### config.mk
export PLATFORM = asap7
export DESIGN_NAME = shift_div
export DESIGN_NICKNAME = d
export VERILOG_FILES = /design/src/rtl/shift_div_pkg.sv /design/src/rtl/shift_div_step.sv /design/src/rtl/shift_div.sv
export SDC_FILE = /design/constraint.sdc
export NUM_CORES = 1
export LEC_CHECK = 0
export ABC_CLOCK_PERIOD_IN_PS = 530
export BUFFER_PORTS_ARGS = -buffer_cell BUFx2_ASAP7_75t_R
export CORE_AREA = 1 1 12.2 9.1
export CORNER = BC
export DETAILED_ROUTE_END_ITERATION = 12
export DIE_AREA = 0 0 13.2 10.1
export PLACE_DENSITY = 0.74
export SLEW_MARGIN = 25
export SYNTH_ARGS = -nofsm -noshare
export SYNTH_HDL_FRONTEND = slang
export SYNTH_HIERARCHICAL = 1
export SYNTH_MINIMUM_KEEP_SIZE = 0
export SYNTH_SLANG_ARGS = --single-unit
### constraint.sdc
# times in ps, capacitances in fF
create_clock -name clk -period 530 [get_ports clk]
set_input_delay 0 -clock clk [delete_from_list [all_inputs] [get_ports clk]]
set_output_delay 0 -clock clk [all_outputs]
set_load 1 [all_outputs]
### src/rtl/shift_div_pkg.sv
// Shared definitions for the shift-subtract divider: FSM state encoding,
// default operand width and the iteration-counter width helper.
package shift_div_pkg;

    localparam int DEFAULT_WIDTH = 8;

    typedef enum logic [1:0] {
        S_IDLE = 2'd0,
        S_RUN  = 2'd1,
        S_DONE = 2'd2
    } state_e;

    // Counter must be able to hold WIDTH itself, hence WIDTH+1.
    function automatic int cnt_width(input int width);
        return $clog2(width + 1);
    endfunction

    localparam int DEFAULT_CNT_W = $clog2(DEFAULT_WIDTH + 1);

endpackage

### src/rtl/shift_div_step.sv
// One restoring-division iteration: shift the next dividend bit into the
// partial remainder, trial-subtract the divisor, keep the result if no borrow.
module shift_div_step
    import shift_div_pkg::*;
#(
    parameter int WIDTH = DEFAULT_WIDTH
) (
    input  logic [WIDTH-2:0] rem,
    input  logic             dvd_msb,
    input  logic [WIDTH-1:0] b,
    output logic [WIDTH-1:0] rem_next,
    output logic             q_bit
);

    // The partial remainder entering a step is built from at most WIDTH-1
    // dividend bits, so its MSB is always zero and is not carried in.
    logic [WIDTH-1:0] rem_sh;
    logic [WIDTH:0]   trial;

    always_comb begin
        rem_sh = {rem, dvd_msb};
        trial  = {1'b0, rem_sh} - {1'b0, b};
        q_bit  = ~trial[WIDTH];
        if (trial[WIDTH]) begin
            rem_next = rem_sh;
        end else begin
            rem_next = trial[WIDTH-1:0];
        end
    end

endmodule

### src/rtl/shift_div.sv
// Sequential restoring unsigned divider, one quotient bit per cycle.
// Optional SHIFT_DIV_DBZ_EN: divide-by-zero early exit with dbz flag.
module shift_div
    import shift_div_pkg::*;
#(
    parameter int WIDTH = DEFAULT_WIDTH
) (
    input  logic             clk,
    input  logic             rst_n,
    input  logic             start,
    input  logic [WIDTH-1:0] a,
    input  logic [WIDTH-1:0] b,
    output logic             busy,
    output logic             done,
    output logic [WIDTH-1:0] q,
    output logic [WIDTH-1:0] r,
    output logic             dbz
);

    localparam int CNT_W = cnt_width(WIDTH);
    localparam logic [CNT_W-1:0] LAST_CNT = CNT_W'(WIDTH - 1);

    state_e           state_q, state_d;
    logic [WIDTH-1:0] dvd_q, dvd_d;
    logic [WIDTH-2:0] rem_q, rem_d;
    logic [WIDTH-1:0] b_q, b_d;
    logic [WIDTH-1:0] q_q, q_d;
    logic [WIDTH-1:0] r_q, r_d;
    logic [CNT_W-1:0] cnt_q, cnt_d;
`ifdef SHIFT_DIV_DBZ_EN
    logic             dbz_q, dbz_d;
`endif

    logic [WIDTH-1:0] rem_nx;
    logic             q_bit;

    shift_div_step #(.WIDTH(WIDTH)) u_step (
        .rem      (rem_q),
        .dvd_msb  (dvd_q[WIDTH-1]),
        .b        (b_q),
        .rem_next (rem_nx),
        .q_bit    (q_bit)
    );

    always_ff @(posedge clk or negedge rst_n) begin
        if (!rst_n) begin
            state_q <= S_IDLE;
            dvd_q   <= '0;
            rem_q   <= '0;
            b_q     <= '0;
            q_q     <= '0;
            r_q     <= '0;
            cnt_q   <= '0;
`ifdef SHIFT_DIV_DBZ_EN
            dbz_q   <= 1'b0;
`endif
        end else begin
            state_q <= state_d;
            dvd_q   <= dvd_d;
            rem_q   <= rem_d;
            b_q     <= b_d;
            q_q     <= q_d;
            r_q     <= r_d;
            cnt_q   <= cnt_d;
`ifdef SHIFT_DIV_DBZ_EN
            dbz_q   <= dbz_d;
`endif
        end
    end

    // The dividend register doubles as the quotient register: dividend bits
    // leave at the MSB while quotient bits enter at the LSB.
    always_comb begin
        state_d = state_q;
        dvd_d   = dvd_q;
        rem_d   = rem_q;
        b_d     = b_q;
        q_d     = q_q;
        r_d     = r_q;
        cnt_d   = cnt_q;
`ifdef SHIFT_DIV_DBZ_EN
        dbz_d   = dbz_q;
`endif
        case (state_q)
            S_IDLE, S_DONE: begin
                if (start) begin
                    dvd_d   = a;
                    rem_d   = '0;
                    b_d     = b;
                    cnt_d   = '0;
                    state_d = S_RUN;
`ifdef SHIFT_DIV_DBZ_EN
                    dbz_d   = 1'b0;
                    if (b == '0) begin
                        state_d = S_DONE;
                        q_d     = '1;
                        r_d     = a;
                        dbz_d   = 1'b1;
                    end
`endif
                end else begin
                    state_d = S_IDLE;
                end
            end
            S_RUN: begin
                dvd_d = {dvd_q[WIDTH-2:0], q_bit};
                rem_d = rem_nx[WIDTH-2:0];
                cnt_d = cnt_q + CNT_W'(1);
                if (cnt_q == LAST_CNT) begin
                    state_d = S_DONE;
                    q_d     = {dvd_q[WIDTH-2:0], q_bit};
                    r_d     = rem_nx;
                end
            end
            default: begin
                state_d = S_IDLE;
            end
        endcase
    end

    assign busy = (state_q == S_RUN);
    assign done = (state_q == S_DONE);
    assign q    = q_q;
    assign r    = r_q;
`ifdef SHIFT_DIV_DBZ_EN
    assign dbz  = dbz_q;
`else
    assign dbz  = 1'b0;
`endif

endmodule

---- Yosys cells after proc, flatten, opt, wreduce, memory -nomap -nowiden ----
Index checks and enable logic that the tools add are counted.
word-level totals
  flip-flop bits (word level) ............. 45
  latch bits .............................. 0
  memory bits (writable) .................. 0
  ROM bits ................................ 0
  output and inout port bits .............. 19
  logic and storage cells ................. 31
  memories ................................ 0
cells by class
  add/sub/neg operators ................... 2
  $mul .................................... 0
  divide/modulo/power cells ............... 0
  order comparisons ....................... 0
  equality and inequality tests ........... 5
  shift-type cells ........................ 0
  mux-type cells .......................... 10
  bitwise logic cells ..................... 1
  reduce and logical (&&, ||, !) cells .... 6
operators by type and width
  operator                                                         count
  8-bit two-way mux                                                2
  8-bit case mux with 2 select lines                               1
  7-bit case mux with 2 select lines                               1
  8-bit by 8-bit subtractor with 9-bit output                      1
  4-bit case mux with 2 select lines                               1
  7-bit two-way mux                                                1
  2-bit AND reduction                                              3
  4-bit by 1-bit adder with 4-bit output, second input constant    1
  4-bit by 3-bit == test with 1-bit output, second input constant  1
  4-bit two-way mux                                                1
  2-bit case mux with 2 select lines                               1
  2-bit by 1-bit == test with 1-bit output, second input constant  1
  2-bit == test, second input constant                             1
  2-bit logical NOT                                                1
  2-bit two-way mux                                                1
  2-bit by 1-bit != test with 1-bit output, second input constant  1
  2-bit != test, second input constant                             1
  2-bit nonzero test                                               1
  2-bit OR reduction                                               1
  1-bit two-way mux                                                1
  1-bit NOT                                                        1

---- Logic depth before layout (Yosys ltp) ----
Gate-level depths: netlist of run 1.
  word-level depth ........................ 4
  depth in mapped cells ................... 13
  depth with buffers taken out ............ 12

---- Cells and area by module ----
The synthesis of run 1 kept the hierarchy.
by module, submodules not included
  module          times used  cells each  area an instance (um2)  sequential area each (um2)
  shift_div       1           208         31.420                  17.059
  shift_div_step  1           66          7.859                   0.000

---- Least setup slack after synthesis of run 1 ----
No wires, ideal clock.
  path type ............................... register to register
  from .................................... register dvd_q[7]
  to ...................................... register r_q[3] (netlist: r[3])
  arrival time ............................ 267.0 ps
  data required time ...................... 515.3 ps
  setup slack ............................. 248.3 ps
  cell stages (with the launch flop) ...... 14
  path buffers ............................ 1
  period minus slack after synthesis ...... 281.7 ps
  cells stage by stage .................... DFFASRHQNx1 > INVx1 > INVx1 > AND2x2 > FAx1 > MAJx2 > MAJx2 > AO21x1 > OA21x2 > BUFx6f > NAND2x1 > XNOR2x1 > AND5x1 > AO21x1
on the way
  cells in the longest elaborated chain, start to end .. 2
RTL lines
  item                                         RTL line              text
  start: declaration                           shift_div.sv:24       logic [WIDTH-1:0] dvd_q, dvd_d;
  start signal: assignment                     shift_div.sv:59       dvd_q <= dvd_d;
  8-bit by 8-bit subtractor with 9-bit output  shift_div_step.sv:22  trial = {1'b0, rem_sh} - {1'b0, b};
  8-bit two-way mux                            shift_div_step.sv:24  if (trial[WIDTH]) begin
  named net rem_nx[3]                          shift_div.sv:34       logic [WIDTH-1:0] rem_nx;
  end signal: assignment                       shift_div.sv:63       r_q <= r_d;
  end: declaration                             shift_div.sv:28       logic [WIDTH-1:0] r_q, r_d;
The timed path passes the listed nets, and every way through them passes these cells.
A chain may end at the register's enable or synchronous reset.

---- Worst setup path in the final report of run 1 ----
  from .................................... register state_q[0]
  to ...................................... output busy
on the way
  cells in the longest elaborated chain, start to end .. 1
RTL lines
  item                                      RTL line          text
  start: declaration                        shift_div.sv:23   state_e state_q, state_d;
  start signal: assignment                  shift_div.sv:58   state_q <= state_d;
  2-bit by 1-bit == test with 1-bit output  shift_div.sv:121  assign busy = (state_q == S_RUN);
  end: declaration                          shift_div.sv:13   output logic busy,
Every way passes these cells.

==> results of run 1 <==
==> Yosys cell counts (3+ instances only) <==
master | count | area [um2]
NOR2x1 | 5 | 0.437
AO21x1 | 22 | 1.92
AO31x2 | 5 | 1.17
OA211x2 | 3 | 0.350
NAND2x1 | 9 | 0.787
OR5x1 | 7 | 0.816
AND2x2 | 7 | 0.612
AND2x4 | 4 | 0.583
XNOR2x2 | 6 | 0.962
OA21x2 | 12 | 1.22
BUFx6f | 5 | 0.729
AO221x1 | 8 | 1.17
MAJx2 | 8 | 1.05
AND5x1 | 9 | 1.05
AO32x1 | 7 | 0.816
DFFASRHQNx1 | 45 | 17.1
INVx1 | 55 | 2.41
BUFx2 | 15 | 1.09
AND3x1 | 17 | 1.49
XNOR2x1 | 7 | 1.22
==> repair_timing <==
action	4_1_cts	5_1_grt
hold buffers	46	0
resized for setup	0	0
hold endpoints to repair	61	0
==> cells by family (layout without fill, tap and decap cells) <==
family	after synthesis	in the layout	synth area share [%]
other	2	46	0.223
buffers and inverters	78	147	11.5
DFF	45	45	43.4
xor gates and xnor gates	15	15	6.38
adders and majority gates	9	9	3.19
AOI/OAI and AO/OA	60	60	18.4
and+or+nand+nor	65	65	16.8
==> layout make-up <==
class / instances / area (um2) / share of cell area, %
Timing Repair Buffer: 82 / 5.98 / 12.5
Inverter: 57 / 2.62 / 5.47
Multi-Input combinational cell: 149 / 17.6 / 36.7
Clock buffer: 8 / 1.05 / 2.19
Sequential cell: 45 / 17.1 / 35.5
Tie cell: 46 / 2.01 / 4.19
Tap cell: 58 / 1.69 / 3.52
==> power by group <==
group          leakage (nW)  total [mW]  switching (mW)  internal (mW)
logic                  17.1       0.577           0.269          0.307
registers              5.17       0.261          0.0440          0.217
clock network         0.881      0.0923          0.0419         0.0504
==> final timing paths <==
path / start / cells after the start / slack, ps / to
max reg2reg: dvd_q[7] / 12 / 229 / r[4]
max: state_q[0] / 4 / 226 / busy
min in group asynchronous: rst_n / 4 / 3 / cnt_q[2]
min: start / 3 / 3 / state_q[0]
max in group asynchronous: rst_n / 5 / 464 / b_q[6]
min reg2reg: rem_q[0] / 2 / 47 / rem_q[0]
==> flip-flops by register name, indices dropped and copies added (netlist names) <==
signal,count
b_q,8
dvd_q,8
q,8
r,8
rem_q,7
cnt_q,4
state_q,2
==> through the flow <==
stage                     cells  hold WS (ps)
final                       445          2.52
after global routing        445          2.07
after CTS                   445          1.36
after detailed placement    391          19.1
after global placement      391          18.7
after floorplan             318         -16.9
==> routing by layer <==
layer	up-vias	GRT usage (%)
M7	-	0
M6	0	0
M5	0	1.77
M4	24	2.74
M3	203	13.3
M2	1609	18.2
M1	1091	-
==> critical path, delay by kind of cell, from the launching register on <==
family | cells | cell delay [ps]
DFF | 1 | 93
buffers and inverters | 3 | 122
and+or+nand+nor | 1 | 43
==> run_results.csv, run 1 <==
group,metric,value,unit
synth,syn_area_per_cell,0.143,um2
synth,synth_flop_cell,"DFFASRHQNx1",
clock_network,clk_latency,43,ps
setup_path,crit_arrival,304,ps
clock_network,clockBufferDepth,2,
drt,drc,0,
pwr,power.total,0.930,mW
timing,finalHoldViolCount,0,
floorplan,row_count,29,
timing,fin_setup_tns,0,ps
timing,final.period_utilization,57.4,%
synth,netlist_area,39.3,um2
floorplan,die_width,13.2,um
drt,wirelength,759,um
drt,ant_nets,0,
setup_path,cp_cell_sequence,"INVx1 -> NAND2x1 -> INVx1 -> BUFx2",
setup_path,critPathMaxStageDelay,93,ps
global_routing,grt_pass1_vias,2632,
placement,dp_slack,234,ps
drt,via_count,2927,
drt,routedWlPerCell,1.71,um
final_layout,final_cell_mix,"BUFx2 (83), INVx1 (55), DFFASRHQNx1 (45), TIEHIx1 (45), AO21x1 (22)",
timing,grt_setup_unrepaired,"false",
global_routing,track_usage,7.31,%
floorplan,io_pins,38,
final_layout,nNetsFinal,406,
final_layout,post-route-util,55.1,%
final_layout,drive_above_1_share,38.0,%
timing,tightest_slew,162,ps
drt,m4_length,94,um
setup_path,crit_required,530,ps
timing,slew_headroom,49.3,%
synth,yosysWarningCount,33,
drt,wl_m2,307,um
final_layout,syn2layout_area_growth,22.2,%
pwr,power_density,19400,nW/um2
drt,avgViaCountPerCell,6.58,
clock_network,path_clk_slew,18,ps
synth,synth_cell_types,36,
global_routing,grt_overflow,0,
final_layout,fill_cells,446,
final_layout,final_common_cell,"BUFx2",
drt,firstDrtPassIters,4,
run_status,status,"finished clean",
synth,ys_seq_elements,45,
setup_path,worst_path_max_delay_cell,"DFFASRHQNx1",
timing,setup_ws,226,ps
timing,slew_violations,0,
setup_path,end_kind,"primary output",
placement,placed_area,43.6,um2
global_routing,grt_max_degree,32,
job,cap_viol_max_count,0,
synth,yosysSeqAreaShare,43.4,%
timing,setup_viol,0,
setup_path,cp-start-kind,"flop",
final_layout,diodes,0,
pwr,vdd_drop_max,0.00711,V
floorplan,dieArea,133,um2
clock_network,cts_setup_buffers,0,
timing,max_freq,3290,MHz
final_layout,design_area,48.0,um2
drt,drt_iter0_markers,104,
clock_network,root_buffer,"BUFx4",
drt,highest_layer,"M5",
floorplan,die_h,10.1,um
clock_network,tritoncts,"built",
clock_network,htree_levels,2,
placement,globalplace.congestion,0.555,
placement,port_buffers,36,
setup_path,worstSetupPathType,"reg -> out",
floorplan,start_util,45.1,%
setup_path,cp_common_cell,"INVx1",
timing,post-route-min-period,304,ps
clock_network,numCtsBuffers,5,
setup_path,critPathMaxFanout,30,
global_routing,grt_pass1_wl,1250,um
timing,skew,2.55,ps
placement,dpl.hpwl,521,um
synth,syn-instance-count,274,
drt,dr_wl_m3,341,um
floorplan,core_area,87.1,um2
min_path,min_path_type,"in -> reg",
synth,synthArstFlopShare,100,%
pwr,p_leak,23.1,nW
clock_network,cts_sinks,45,
(Power assumes the default switching activity.)
==> run 2: changes to the inputs <==
--- a/config.mk
+++ b/config.mk
@@ -5,13 +5,13 @@
 export SDC_FILE = /design/constraint.sdc
 export NUM_CORES = 1
 export LEC_CHECK = 0
-export ABC_CLOCK_PERIOD_IN_PS = 530
+export ABC_CLOCK_PERIOD_IN_PS = 250
 export BUFFER_PORTS_ARGS = -buffer_cell BUFx2_ASAP7_75t_R
 export CORE_AREA = 1 1 12.2 9.1
 export CORNER = BC
 export DETAILED_ROUTE_END_ITERATION = 12
 export DIE_AREA = 0 0 13.2 10.1
-export PLACE_DENSITY = 0.74
+export PLACE_DENSITY = 0.76
 export SLEW_MARGIN = 25
 export SYNTH_ARGS = -nofsm -noshare
 export SYNTH_HDL_FRONTEND = slang
==> constraint.sdc (replaced) <==
# times in ps, capacitances in fF
create_clock -name clk -period 250 [get_ports clk]
set_input_delay 0 -clock clk [delete_from_list [all_inputs] [get_ports clk]]
set_output_delay 0 -clock clk [all_outputs]
set_load 1 [all_outputs]
==> run 2 against run 1 <==
The flow now finishes with violations (setup timing). Sequential cell count unchanged. Combinational power up 150%. Cell area up 4.3%. Final cell count up 4.5%. Critical path type is now reg -> reg. Wire length up 1.1%. Core utilization up 2.4 points. Clock skew up 0.45 ps. Critical path depth up 9.
==> run_results.csv, run 2 (synthesized netlist as in run 1, its figures left out) <==
group,metric,value,unit
timing,slew_violations,0,
floorplan,row_count,29,
setup_path,cp_cell_sequence,"INVx1 -> INVx2 -> AND2x4 -> FAx1 -> MAJx2 -> MAJx2 -> AO21x1 -> BUFx3 -> XNOR2x2 -> AND2x4 -> XNOR2x1 -> AND5x1 -> AO21x1",
drt,wirelength,767,um
floorplan,die_h,10.1,um
timing,slew_headroom,55.0,%
floorplan,io_pins,38,
floorplan,dieArea,133,um2
placement,globalplace.congestion,0.555,
timing,final.period_utilization,113,%
clock_network,cts_sinks,45,
final_layout,post-route-util,57.5,%
timing,grt_setup_unrepaired,"true",
timing,post-route-min-period,283,ps
drt,drc,0,
timing,setup_viol,15,
setup_path,cp-start-kind,"flop",
timing,tightest_slew,144,ps
clock_network,htree_levels,2,
floorplan,start_util,45.1,%
drt,dr_wl_m3,340,um
global_routing,grt_max_degree,44,
placement,port_buffers,36,
timing,skew,2.99,ps
floorplan,die_width,13.2,um
setup_path,critPathMaxFanout,3,
global_routing,grt_overflow,0,
global_routing,track_usage,7.13,%
setup_path,crit_required,279,ps
final_layout,layout.cells.non_filler,465,
setup_path,worstSetupPathType,"reg -> reg",
clock_network,numCtsBuffers,5,
final_layout,design_area,50.1,um2
run_status,status,"complete, but fails checks",
clock_network,clk_latency,42,ps
placement,dpl.hpwl,546,um
timing,max_freq,3530,MHz
pwr,vdd_drop_max,0.0139,V
drt,avgViaCountPerCell,6.42,
setup_path,worst_path_max_delay_cell,"DFFASRHQNx1",
drt,via_count,2986,
placement,dp_slack,-27.7,ps
clock_network,root_buffer,"BUFx4",
drt,m4_length,98,um
drt,drt_iter0_markers,139,
placement,placed_area,45.4,um2
drt,routedWlPerCell,1.65,um
clock_network,clockBufferDepth,2,
setup_path,crit_arrival,312,ps
floorplan,core_area,87.1,um2
final_layout,final_cell_mix,"BUFx2 (81), INVx1 (54), DFFASRHQNx1 (45), TIEHIx1 (45), AO21x1 (22)",
min_path,min_path_type,"in -> reg",
pwr,p_leak,25.0,nW
drt,ant_nets,0,
placement,place_inst,409,
setup_path,critPathMaxStageDelay,41,ps
drt,wl_m2,317,um
timing,setup_ws,-33.0,ps
final_layout,syn2layout_area_growth,27.5,%
drt,firstDrtPassIters,3,
clock_network,tritoncts,"built",
timing,hold_ws,3.04,ps
timing,fin_setup_tns,-255,ps
final_layout,final_common_cell,"BUFx2",
job,cap_viol_max_count,0,
pwr,power_density,42100,nW/um2
global_routing,grt_pass1_wl,1230,um
timing,finalHoldViolCount,0,
clock_network,path_clk_slew,19,ps
setup_path,end_kind,"flop",
pwr,power.total,2.11,mW
global_routing,grt_pass1_vias,2656,
final_layout,diodes,0,
final_layout,nNetsFinal,428,
run_status,violations,"setup timing",
final_layout,drive_above_1_share,42.3,%
## run 2: what timing repair did
action / in CTS / in global routing
gates cloned: 1 / 0
setup buffers: 2 / 2
hold buffers: 45 / 0
pin swaps: 15 / 4
hold endpoints to repair: 61 / 0
endpoints found under the setup margin: 15 / 16
gates resized for setup: 2 / 1
## run 2: cell type report
type	count	area, um2
clock buffer	6	0.744
tie	46	2.01
timing repair buffer	103	7.95
multi-input combinational	150	18.0
sequential	45	17.1
tap	58	1.69
inverter	57	2.64
fill	450	37.0
## run 2: per-layer routing
layer	share of wire (%)	global-route usage, %
M2	41	18.8
M3	44	12.8
M4	13	2.48
M5	1.3	0.773
M6	0	0
M7	0	0
## run 2: path summary, 6_finish.rpt
check,depth (start not counted),from,slack [ps],endpoint
setup / recovery,13,dvd_q[7],-33,r[6]
hold / removal,3,start,3,state_q[0]
setup reg to reg,13,dvd_q[7],-33,r[6]
hold reg to reg,2,r[4],48,r[4]
max in group asynchronous,4,rst_n,185,r[5]
min in group asynchronous,3,rst_n,6,r[4]
## run 2: report_power, final
group	internal, mW	switching [mW]
logic	0.770	0.667
registers	0.461	0.0517
clock network	0.0752	0.0816
## run 2: worst max-delay path: cells and delay by family (launching register included)
family,cells,cell delay (ps)
compound gates,2,32
xor+xnor,2,36
fa+ha+maj,3,64
buf+inv,3,34
flops,1,41
simple gates,3,60
==> run 3: changes to the inputs <==
--- a/config.mk
+++ b/config.mk
@@ -5,13 +5,13 @@
 export SDC_FILE = /design/constraint.sdc
 export NUM_CORES = 1
 export LEC_CHECK = 0
-export ABC_CLOCK_PERIOD_IN_PS = 250
+export ABC_AREA = 1
 export BUFFER_PORTS_ARGS = -buffer_cell BUFx2_ASAP7_75t_R
-export CORE_AREA = 1 1 12.2 9.1
+export CORE_AREA = 1 1 13 9.7
 export CORNER = BC
 export DETAILED_ROUTE_END_ITERATION = 12
-export DIE_AREA = 0 0 13.2 10.1
-export PLACE_DENSITY = 0.76
+export DIE_AREA = 0 0 14 10.7
+export PLACE_DENSITY = 0.69
 export SLEW_MARGIN = 25
 export SYNTH_ARGS = -nofsm -noshare
 export SYNTH_HDL_FRONTEND = slang
==> run 3 against run 2 <==
Clock power about the same. The run now ends clean. Register-to-register slack improved by 41 ps. First-iteration DRC count decreased by 68%. Largest cell class unchanged. Power increased by 20%. Final cell count increased by 15%. Cell area increased by 13%. Non-clock buffer count increased by 7. Sequential cell count unchanged.
==> run_results.csv, run 3 <==
group,metric,value,unit
run_status,status,"finished clean",
synth,synth_most_common_cell,"INVx1",
final_layout,final_cell_mix,"BUFx2 (93), INVx1 (59), DFFASRHQNx1 (45), TIEHIx1 (45), NOR2x1 (39)",
clock_network,clockBufferDepth,2,
floorplan,die_width,14,um
final_layout,design_area,56.4,um2
pwr,vdd_drop_max,0.0106,V
clock_network,cts_sinks,45,
floorplan,start_util,45.6,%
synth,syn_area_per_cell,0.140,um2
drt,routedWlPerCell,1.41,um
timing,setup_ws,7.97,ps
synth,synth_flop_cell,"DFFASRHQNx1",
global_routing,grt_max_degree,26,
floorplan,io_pins,38,
placement,place_inst,462,
floorplan,die_h,10.7,um
setup_path,worstSetupPathType,"reg -> reg",
timing,hold_ws,1.63,ps
final_layout,fill_cells,568,
floorplan,core_area,99.9,um2
timing,final.period_utilization,96.8,%
drt,wirelength,757,um
drt,avgViaCountPerCell,5.73,
setup_path,reg2reg_depth,14,
synth,synth_cell_types,32,
pwr,p_leak,26.4,nW
final_layout,layout.cells.non_filler,535,
drt,firstDrtPassIters,2,
drt,via_count,3065,
placement,dp_slack,4.80,ps
final_layout,diodes,0,
final_layout,syn2layout_area_growth,24.0,%
synth,syn-instance-count,325,
final_layout,seq_area,17.1,um2
placement,globalplace.congestion,0.535,
synth,yosysSeqAreaShare,37.5,%
placement,dpl.hpwl,530,um
synth,synth_top_area_share,37.5,%
synth,synthTopCellsByArea,"DFFASRHQNx1 (37%), NOR2x1 (7.5%), AOI21x1 (6.7%), NOR3x1 (6.0%), INVx1 (5.9%)",
setup_path,cp-start-kind,"flop",
timing,setup_viol,0,
timing,skew,3.21,ps
clock_network,cts.repair.resized,0,
clock_network,tritoncts,"built",
timing,post-route-min-period,242,ps
global_routing,track_usage,6.67,%
floorplan,dieArea,150,um2
synth,yosys.area.top_type,"DFFASRHQNx1",
pwr,power_density,44900,nW/um2
setup_path,crit_required,280,ps
timing,max_freq,4130,MHz
final_layout,drive_above_1_share,33.8,%
synth,ys_seq_elements,45,
timing,slew_headroom,66.1,%
min_path,hold_depth,6,
final_layout,final_common_cell,"BUFx2",
placement,port_buffers,36,
clock_network,htree_levels,2,
min_path,min_path_type,"in -> reg",
clock_network,clk_latency,44,ps
job,cap_viol_max_count,0,
setup_path,critPathMaxFanout,8,
clock_network,root_buffer,"BUFx4",
drt,drt_iter0_markers,45,
synth,synthArstFlopShare,100,%
clock_network,path_clk_slew,20,ps
setup_path,crit_arrival,272,ps
drt,ant_nets,0,
timing,tightest_slew,108,ps
setup_path,end_kind,"flop",
final_layout,multi_input_area,23.5,um2
placement,placed_area,50.8,um2
global_routing,grt_overflow,0,
clock_network,numCtsBuffers,5,
global_routing,grt_pass1_vias,3038,
drt,drc,0,
global_routing,grt_pass1_wl,1300,um
timing,slew_violations,0,
timing,finalHoldViolCount,0,
synth,yosysWarningCount,33,
synth,synth_commonest_cells,"INVx1 (61), DFFASRHQNx1 (45), NOR2x1 (39), NAND2x1 (28), AOI21x1 (26)",
final_layout,nNetsFinal,492,
floorplan,row_count,31,
synth,netlist_area,45.5,um2
-- run 3: cell count changes in the layout (fill, tap and decap cells not counted), moves of 12 or more --
cell / previous run / this run
OAI21x1: 0 / 22
NAND2x1: 6 / 27
NOR2x1: 4 / 39
AOI21x1: 0 / 26
NOR2x2: 1 / 13
AND3x1: 17 / 1
BUFx2: 81 / 93
NOR3x1: 1 / 17
-- run 3: final cells by class --
type	instances	area share, %
clock buffers	5	0.904
repair buffers	110	14.8
clock inverters	3	0.439
flip-flops and latches	45	30.2
well taps	62	3.20
multi-input cells	199	41.6
tie cells	46	3.57
inverters	65	5.30
-- run 3: path summary, 6_finish.rpt --
| kind | end | slack, ps | startpoint |
|---|---|---|---|
| max | r[0] | 8 | dvd_q[7] |
| min | dvd_q[6] | 2 | a[6] |
| max reg2reg | r[0] | 8 | dvd_q[7] |
| min reg2reg | dvd_q[6] | 40 | dvd_q[6] |
| max in group asynchronous | rem_q[4] | 183 | rst_n |
| min in group asynchronous | b_q[4] | 2 | rst_n |
-- run 3: layer usage --
layer / wire (um) / global-route usage, % / part of all wire [%] / vias to the layer above
M1: - / - / - / 1248
M2: 307 / 15.4 / 41 / 1677
M3: 372 / 13.0 / 49 / 111
M4: 52 / 2.21 / 6.9 / 29
M5: 25 / 1.92 / 3.3 / 0
M6: 0 / 0 / 0 / 0
M7: 0 / 0 / 0 / -
-- run 3: critical path, stage by stage (launching register included) --
cell and delay, ps:
DFFASRHQNx1 45, INVx1 11, INVx2 9, NAND2x2 10
INVx2 9, FAx1 15, INVx1 14, NOR3x1 16
NOR2x1 15, OAI21x1 15, BUFx3 23, OAI21x1 12
OAI21x1 9, NOR3x1 13, NOR2x1 9
-- run 3: where the power goes --
part | internal (mW) | switching, mW
Clock | 0.0560 | 0.0998
Combinational | 0.785 | 1.03
Sequential | 0.477 | 0.0801
-- run 3: repair_timing --
action,CTS,global route
hold buffers,57,0
hold endpoints to repair,62,0
setup buffers,0,8
setup endpoints to repair,0,8
-- run 3: cell families (layout without fill, tap and decap cells) --
group	count (synthesis)	after routing	share of synthesized area [%]
fa+ha+maj	1	1	0.448
compound gates	77	77	19.8
xor+xnor	15	15	5.35
buf+inv	79	183	10.9
simple gates	106	106	25.9
other cells	2	46	0.192
flops	45	45	37.5
-- run 3: per-stage QoR --
stage	setup TNS (ps)	total power, mW	utilization [%]
final	0	2.53	56.5
after global routing	-4.55	2.64	56.5
after CTS	0	2.47	55.8
after detailed placement	0	2.22	50.9
after global placement	0	2.21	50.9
after floorplan	-20.7	2.09	-
